`src/rtl/pulse_seq_gen.sv`:
```
// Serialises a latched symbol pattern onto ONE/ZERO pulse lines, one clean
// pulse plus a low gap per symbol, with a single-cycle done strobe at the end.
module pulse_seq_gen #(
    parameter int MAX_LEN = 8,
    parameter int PULSE_W = 2,
    parameter int GAP_W   = 1,
    parameter int CW      = $clog2(MAX_LEN + 1)
) (
    input  logic               clk,
    input  logic               reset,
    input  logic               start,
    input  logic [MAX_LEN-1:0] pattern,
    input  logic [CW-1:0]      len,
    output logic               ONE,
    output logic               ZERO,
    output logic               busy,
    output logic               done,
    output logic [CW-1:0]      sent_ones,
    output logic [CW-1:0]      sent_zeros
);

    localparam int TMAX = (PULSE_W > GAP_W) ? PULSE_W : GAP_W;
    localparam int TW   = (TMAX > 1) ? $clog2(TMAX) : 1;
    localparam logic [TW-1:0] P_LAST  = TW'(PULSE_W - 1);
    localparam logic [TW-1:0] G_LAST  = TW'(GAP_W - 1);
    localparam logic [CW-1:0] LEN_MAX = CW'(MAX_LEN);

    typedef enum logic [1:0] {
        IDLE,
        PULSE,
        GAP,
        FIN
    } state_t;

    state_t             state_reg, state_next;
    logic               launch_reg, launch_next;
    logic [MAX_LEN-1:0] pat_reg, pat_next;
    logic [CW-1:0]      len_reg, len_next;
    logic [CW-1:0]      idx_reg, idx_next;
    logic [TW-1:0]      tmr_reg, tmr_next;
    logic               one_next, zero_next, busy_next, done_next;
    logic [CW-1:0]      ones_next, zeros_next;
    logic               enter_pulse;

    // Symbol selected for the pulse about to start: index 0 on launch,
    // otherwise the symbol following the current one.
    logic [CW-1:0]      idx_sel;
    logic [MAX_LEN-1:0] sym_hit;
    logic               sym;

    assign idx_sel = (state_reg == IDLE) ? '0 : idx_reg + CW'(1);

    generate
        for (genvar gi = 0; gi < MAX_LEN; gi++) begin : g_sym
            assign sym_hit[gi] = pat_reg[gi] & (idx_sel == CW'(gi));
        end
    endgenerate

    assign sym = |sym_hit;

    always_ff @(posedge clk or posedge reset) begin
        if (reset) begin
            state_reg  <= IDLE;
            launch_reg <= 1'b0;
            pat_reg    <= '0;
            len_reg    <= '0;
            idx_reg    <= '0;
            tmr_reg    <= '0;
            ONE        <= 1'b0;
            ZERO       <= 1'b0;
            busy       <= 1'b0;
            done       <= 1'b0;
            sent_ones  <= '0;
            sent_zeros <= '0;
        end else begin
            state_reg  <= state_next;
            launch_reg <= launch_next;
            pat_reg    <= pat_next;
            len_reg    <= len_next;
            idx_reg    <= idx_next;
            tmr_reg    <= tmr_next;
            ONE        <= one_next;
            ZERO       <= zero_next;
            busy       <= busy_next;
            done       <= done_next;
            sent_ones  <= ones_next;
            sent_zeros <= zeros_next;
        end
    end

    always_comb begin
        state_next  = state_reg;
        launch_next = 1'b0;
        pat_next    = pat_reg;
        len_next    = len_reg;
        idx_next    = idx_reg;
        tmr_next    = tmr_reg;
        one_next    = 1'b0;
        zero_next   = 1'b0;
        ones_next   = sent_ones;
        zeros_next  = sent_zeros;
        enter_pulse = 1'b0;

        case (state_reg)
            IDLE: begin
                // Acceptance takes one edge; the first pulse rises on the next.
                if (launch_reg) begin
                    if (len_reg == '0) begin
                        state_next = FIN;
                    end else begin
                        enter_pulse = 1'b1;
                    end
                end else if (start) begin
                    launch_next = 1'b1;
                    pat_next    = pattern;
                    len_next    = (len > LEN_MAX) ? LEN_MAX : len;
                    idx_next    = '0;
                    ones_next   = '0;
                    zeros_next  = '0;
                end
            end
            PULSE: begin
                if (tmr_reg == P_LAST) begin
                    state_next = GAP;
                    tmr_next   = '0;
                end else begin
                    tmr_next  = tmr_reg + TW'(1);
                    one_next  = ONE;
                    zero_next = ZERO;
                end
            end
            GAP: begin
                if (tmr_reg == G_LAST) begin
                    tmr_next = '0;
                    if (idx_reg + CW'(1) == len_reg) begin
                        state_next = FIN;
                    end else begin
                        enter_pulse = 1'b1;
                    end
                end else begin
                    tmr_next = tmr_reg + TW'(1);
                end
            end
            FIN: begin
                state_next = IDLE;
            end
            default: begin
                state_next = IDLE;
            end
        endcase

        // The symbol counter moves on the same edge the pulse rises.
        if (enter_pulse) begin
            state_next = PULSE;
            tmr_next   = '0;
            idx_next   = idx_sel;
            one_next   = sym;
            zero_next  = ~sym;
            if (sym) begin
                ones_next = sent_ones + CW'(1);
            end else begin
                zeros_next = sent_zeros + CW'(1);
            end
        end

        busy_next = (state_next == PULSE) || (state_next == GAP);
        done_next = (state_next == FIN);
    end

endmodule

```
`config.mk`:
```
export PLATFORM = asap7
export DESIGN_NAME = pulse_seq_gen
export DESIGN_NICKNAME = d
export VERILOG_FILES = /design/src/rtl/pulse_seq_gen.sv
export SDC_FILE = /design/constraint.sdc
export NUM_CORES = 1
export LEC_CHECK = 0
export CORE_MARGIN = 1.5
export CORE_UTILIZATION = 56
export CORNER = TC
export DETAILED_ROUTE_END_ITERATION = 7
export DONT_BUFFER_PORTS = 1
export GPL_ROUTABILITY_DRIVEN = 1
export PLACE_DENSITY = 0.77
export SYNTH_ARGS = -nofsm -noshare
export SYNTH_HDL_FRONTEND = slang
export SYNTH_SLANG_ARGS = --single-unit
export TNS_END_PERCENT = 1
```
`constraint.sdc`:
```
# times in ps, capacitances in fF
create_clock -name clk -period 310 [get_ports clk]
set_clock_uncertainty 5 [all_clocks]
set_input_delay 31 -clock clk [delete_from_list [all_inputs] [get_ports clk]]
set_output_delay 31 -clock clk [all_outputs]
set_load 1 [all_outputs]
```
==> impl_metrics.csv, run 1 <==
group,metric,value,unit
setup_path,timing.rr.start,"idx_reg[1]$_DFFE_PP0P_",
synthesis,yosys_warnings,1,
floorplan,initial_core_util,0.578,
setup_path,worstPathRequired,344,ps
clock_network,clk_latency,51,ps
timing,setup_ws,-5.54,ps
synthesis,ys_async_sr_fraction,1.00,
detailed_routing,num_vias,1990,
timing,hold_viol,0,
detailed_routing,drc,0,
place,dp_cells,288,
synthesis,synthesis.area,27.0,sq um
floorplan,die_w,9.94,um
synthesis,synth_common_cells,"DFFASRHQNx1 (32), INVx1 (27), AND3x1 (18)",
synthesis,yosys.area.top_type_share,0.450,
cells_and_area,largest_reg_flops,8,
grt,grt_max_degree,19,
setup_path,worstPathArrival,349,ps
clock_network,htreeDepth,2,
grt,grt_pass1_vias,1910,
cells_and_area,drive_above_1_share,0.407,
timing,min_period,316,ps
place,placed_area,30.9,sq um
detailed_routing,drtIter0Drc,49,
synthesis,synth_flop_cell,"DFFASRHQNx1",
power,peakVddDrop,4.64,mV
clock_network,cts_root_buf,"BUFx2",
clock_network,cts.sinks,32,
cells_and_area,area_growth,26.5,%
run_status,status,"finished with violations",
grt,grt-ovfl-total,0,
setup_path,worstSetupEndpointType,"register",
setup_path,crit_fanout,7,
setup_path,startpoint_type,"register",
clock_network,cts_buffer_depth,2,
floorplan,die-area,98.8,sq um
setup_path,critPathKind,"register to register",
timing,rsz0062_at_grt,"yes",
place,io_buffers,0,
synthesis,synth_cells,193,
cells_and_area,n_antenna_cell,0,
cells_and_area,final_cells,325,
clock_network,cts_tree,"built",
timing,slew_viol_final,0,
power,p_leak,25.7,nW
detailed_routing,routed_via_density,6.12,
place,place.detailed.hpwl,373,um
detailed_routing,drt-pass1-iter-count,3,
cells_and_area,fill_cells,244,
timing,setup_viol,10,
synthesis,post-synth-top-count-cell,"DFFASRHQNx1",
run_status,violations,"negative setup slack",
floorplan,design.core.area,46.7,sq um
synthesis,syn_area_per_cell,0.140,sq um
grt,grt_pass1_wl,853,um
synthesis,yosys-top-cells-area,"DFFASRHQNx1 (45%), AND3x1 (5.8%), OA21x2 (5.3%), AO21x1 (4.9%), AND2x2 (4.5%)",
grt,grt.total_usage,0.0657,
detailed_routing,totalWireLength,511,um
cells_and_area,final_area,34.1,sq um
run,cap_violations,0,
synthesis,ys_seq_area_frac,0.450,
timing,slew_headroom,0.729,
timing,worst_slew_pin_slew,86.8,ps
setup_path,reg2regPathDepth,8,
cells_and_area,final_net_count,289,
detailed_routing,ant_nets,0,
synthesis,ys_ff_latch,32,
synthesis,synth.distinct_cells,29,
clock_network,cts_inserted_buffers,5,
clock_network,cts.clk_slew.worst_paths,32,ps
timing,fmax,3170,MHz
timing,period_share,1.02,
setup_path,r2r_slack,-6,ps
synthesis,yosys.area.top_type,"DFFASRHQNx1",
power,power_density,19400,nW/um^2
place,finalWeightedCongestion,0.512,
detailed_routing,avgRoutedWirePerCell,1.57,um
floorplan,fp.dieH,9.94,um
floorplan,num_rows,25,
floorplan,ios,27,
setup_path,rr_endpoint,"idx_reg[1]$_DFFE_PP0P_",
hold_path,hold_path.class,"input port to asynchronous set/reset pin",
## cells by family (layout without fill, tap and decap cells)
family                    after synthesis  in the layout  share of synthesized area
AOI/OAI and AO/OA                      52             52                      0.215
xor gates and xnor gates                6              6                     0.0362
buffers and inverters                  35             85                     0.0746
DFF                                    32             32                      0.450
other                                   1             32                    0.00162
and+or+nand+nor                        67             68                      0.223
## how the worst max path moves through the flow
| stage | cells after the start | endpoint | slack [ps] | from |
|---|---|---|---|---|
| 4_1_cts | 8 | sent_zeros[3]$_DFF_PP0_ | -5 | idx_reg[1]$_DFFE_PP0P_ |
| 6_report | 8 | idx_reg[1]$_DFFE_PP0P_ | -6 | idx_reg[1]$_DFFE_PP0P_ |
| 3_3_place_gp | 8 | sent_zeros[1]$_DFF_PP0_ | -6 | idx_reg[1]$_DFFE_PP0P_ |
| 3_5_place_dp | 8 | idx_reg[1]$_DFFE_PP0P_ | -9 | idx_reg[1]$_DFFE_PP0P_ |
| 5_1_grt | 8 | sent_ones[1]$_DFF_PP0_ | -16 | idx_reg[1]$_DFFE_PP0P_ |
| 2_1_floorplan | 8 | idx_reg[1]$_DFFE_PP0P_ | -9 | idx_reg[2]$_DFFE_PP0P_ |
## layer usage
metal	part of all wire	routed length (um)	track usage
M3	0.50	257	0.135
M6	0	0	0
M2	0.37	189	0.143
M5	0.043	22	0.0247
M7	0	0	0
M4	0.080	41	0.0160
## layout by cell type (no fill, tap or decap), types with 3 or more instances in the layout
cell type and instances:
DFFASRHQNx1 32, TIEHIx1 32, BUFx2 31, INVx1 27, BUFx3 20, AND3x1 17, AND2x2 14, OA21x2 14
AO21x1 13, NAND2x1 11, NOR2x1 10, OR3x1 9, OA211x2 8, AO21x2 6, AND4x1 3, XOR2x2 3
AO22x1 3, BUFx6f 3
## power by group
part / internal, mW / switching (mW)
Sequential: 0.172 / 0.0365
Clock: 0.0392 / 0.0428
Combinational: 0.199 / 0.171
## metrics by stage
stage | util | worst slack [ps] | hold slack, ps | power [mW] | TNS [ps]
2_1_floorplan | - | -9.18 | 36.7 | 0.489 | -49.7
3_3_place_gp | 0.663 | -5.93 | 36.8 | 0.541 | -39.1
3_5_place_dp | 0.663 | -8.87 | 36.9 | 0.544 | -69.9
4_1_cts | 0.727 | -4.74 | 1.81 | 0.657 | -38.2
5_1_grt | 0.732 | -15.8 | 0.756 | 0.684 | -151
6_report | 0.732 | -5.54 | 3.71 | 0.661 | -40.7
## what timing repair did
item	4_1_cts	5_1_grt
endpoints found under the setup margin	10	13
gates cloned	2	0
endpoints found under the hold margin	26	2
gates resized for setup	4	2
pin swaps	14	2
hold buffers	23	2
setup buffers	2	0
## critical path: stages, from the launching register on
cell         delay (ps)
DFFASRHQNx1          73
BUFx6f               26
XNOR2x2              34
AND3x1               18
OA31x2               23
AO21x2               35
NAND2x2              25
AND3x1               33
OA31x2               29
## final cells by class
cell class	count	area [sq um]	area share
clock buffers	7	0.714	0.0209
clock inverters	1	0.0729	0.00214
inverters	28	1.24	0.0363
multi-input cells	126	13.0	0.382
repair buffers	49	4.08	0.120
flip-flops and latches	32	12.1	0.355
tie cells	32	1.40	0.0410
well taps	50	1.46	0.0427
Power figures use the tool's default switching activity.
==> run 2, diff against run 1 <==
CELL_PAD_IN_SITES_DETAIL_PLACEMENT = 1   (was not set)
CELL_PAD_IN_SITES_GLOBAL_PLACEMENT = 1   (was not set)
CORE_UTILIZATION = 45   (was 56)
MAX_ROUTING_LAYER = M5   (was not set)
PLACE_DENSITY = not set   (was 0.77)
PLACE_DENSITY_LB_ADDON = 0.1   (was not set)
==> run 2 against run 1 <==
Effect of this change:
- non-clock buffer count shrank 2
- first-iteration DRC count shrank 24%
- core utilization shrank 15 points
- global-route usage grew 2.1 points
- the run still ends with negative setup slack unresolved
==> impl_metrics.csv, run 2 (synthesis results as in run 1) <==
group,metric,value,unit
detailed_routing,routed_via_density,6.06,
setup_path,worstSetupEndpointType,"register",
cells_and_area,final_area,34.2,sq um
timing,rsz0062_at_grt,"yes",
run,cap_violations,0,
cells_and_area,drive_above_1_share,0.399,
clock_network,cts.clk_slew.worst_paths,31,ps
floorplan,die_w,10.7,um
place,dp_cells,294,
floorplan,die-area,115,sq um
detailed_routing,drtIter0Drc,37,
timing,min_period,323,ps
grt,grt-ovfl-total,0,
detailed_routing,drt-pass1-iter-count,2,
setup_path,cp-startpoint,"idx_reg[1]$_DFFE_PP0P_",
place,io_buffers,0,
clock_network,cts_inserted_buffers,5,
cells_and_area,final_cells,329,
grt,grt.total_usage,0.0868,
timing,fmax,3100,MHz
grt,grt_pass1_vias,2026,
setup_path,worstPathRequired,343,ps
power,power_density,20000,nW/um^2
cells_and_area,n_antenna_cell,0,
cells_and_area,largest_reg_flops,8,
power,peakVddDrop,3.69,mV
clock_network,cts_tree,"built",
setup_path,timing.rr.start,"idx_reg[1]$_DFFE_PP0P_",
floorplan,ios,27,
detailed_routing,drc,0,
timing,hold_viol,0,
setup_path,critPathKind,"register to register",
timing,slew_headroom,0.805,
hold_path,hold_path.class,"input port to asynchronous set/reset pin",
detailed_routing,wl_m2,209,um
timing,period_share,1.04,
run_status,status,"finished with violations",
detailed_routing,ant_nets,0,
clock_network,cts_buffer_depth,2,
floorplan,initial_core_util,0.462,
clock_network,cts.sinks,32,
setup_path,r2r_slack,-13,ps
floorplan,fp.dieH,10.7,um
place,post-place-ws,-12.9,ps
detailed_routing,m3_length,318,um
setup_path,reg2regPathDepth,9,
timing,worst_slew_pin_slew,62.4,ps
floorplan,design.core.area,58.4,sq um
place,place.detailed.hpwl,447,um
timing,setup_viol,11,
cells_and_area,fin_util,0.586,
cells_and_area,area_growth,26.8,%
cells_and_area,final_net_count,287,
place,finalWeightedCongestion,0.552,
setup_path,crit_fanout,8,
cells_and_area,fill_cells,450,
run_status,violations,"negative setup slack",
setup_path,cp-endpoint,"idx_reg[1]$_DFFE_PP0P_",
clock_network,cts_root_buf,"BUFx2",
timing,fin_tns_setup,-88.2,ps
timing,slew_viol_final,0,
grt,grt_max_degree,21,
grt,grt_pass1_wl,964,um
timing,holdWs,2.04,ps
power,finalPower,0.684,mW
setup_path,startpoint_type,"register",
detailed_routing,m4RoutedLength,50,um
clock_network,clk_latency,51,ps
setup_path,worstPathArrival,356,ps
detailed_routing,num_vias,1993,
power,p_leak,25.6,nW
detailed_routing,avgRoutedWirePerCell,1.81,um
place,placed_area,31.1,sq um
floorplan,num_rows,28,
setup_path,rr_endpoint,"idx_reg[1]$_DFFE_PP0P_",
clock_network,htreeDepth,2,
cells_and_area,final_cell_mix,"DFFASRHQNx1 (32), TIEHIx1 (32), BUFx2 (29)",
detailed_routing,totalWireLength,597,um
timing,setup_ws,-12.8,ps
==> run 2: cell types whose count changed in the layout (fill, tap and decap cells not counted), sizes merged <==
cell  previous run  this run
INV             29        28
BUF             56        55
==> run 2: cell type report <==
type	count	area (sq um)	share of cell area
Tap cell	56	1.63	0.0477
Multi-Input combinational cell	126	12.9	0.378
Inverter	28	1.24	0.0362
Clock buffer	8	0.948	0.0277
Timing Repair Buffer	47	3.94	0.115
Sequential cell	32	12.1	0.355
Tie cell	32	1.40	0.0409
==> run 2: worst max-delay path, cell delays in order (launching register included) <==
cell	delay (ps)
DFFASRHQNx1	71
BUFx6f	27
XNOR2x2	35
AND3x1	18
OA31x2	24
AO21x2	34
BUFx3	24
OR3x1	30
NAND2x1	12
OA31x2	29
==> run 2: worst min-delay path by stage <==
stage	end	slack [ps]	cells after the start
CTS	len_reg[1]$_DFFE_PP0P_	1	3
global route	len_reg[1]$_DFFE_PP0P_	0.3	3
global placement	pat_reg[2]$_DFFE_PP0P_	37	1
finish	idx_reg[3]$_DFFE_PP0P_	2	3
detailed placement	pat_reg[6]$_DFFE_PP0P_	37	1
floorplan	len_reg[3]$_DFFE_PP0P_	37	1
==> run 2: what timing repair did <==
item / 4_1_cts / 5_1_grt
setup buffers: 2 / 0
endpoints found under the hold margin: 26 / 2
resized for setup: 3 / 1
cloned: 0 / 1
pin swaps: 2 / 1
setup endpoints to repair: 10 / 11
hold buffers: 22 / 2
==> run 2: power by group <==
group / internal [mW] / leakage, nW / switching (mW) / total [mW]
registers: 0.172 / 5.23 / 0.0373 / 0.209
clock network: 0.0540 / 1.19 / 0.0417 / 0.0957
logic: 0.201 / 19.2 / 0.178 / 0.379
total: 0.427 / 25.6 / 0.257 / 0.684
==> run 2: metal layers <==
layer / vias up / share of wire / global-route usage
M6: 0 / 0 / -
M5: 0 / 0.032 / 0.0188
M1: 771 / - / -
M3: 87 / 0.53 / 0.153
M2: 1117 / 0.35 / 0.122
M7: - / 0 / -
M4: 18 / 0.084 / 0.0278
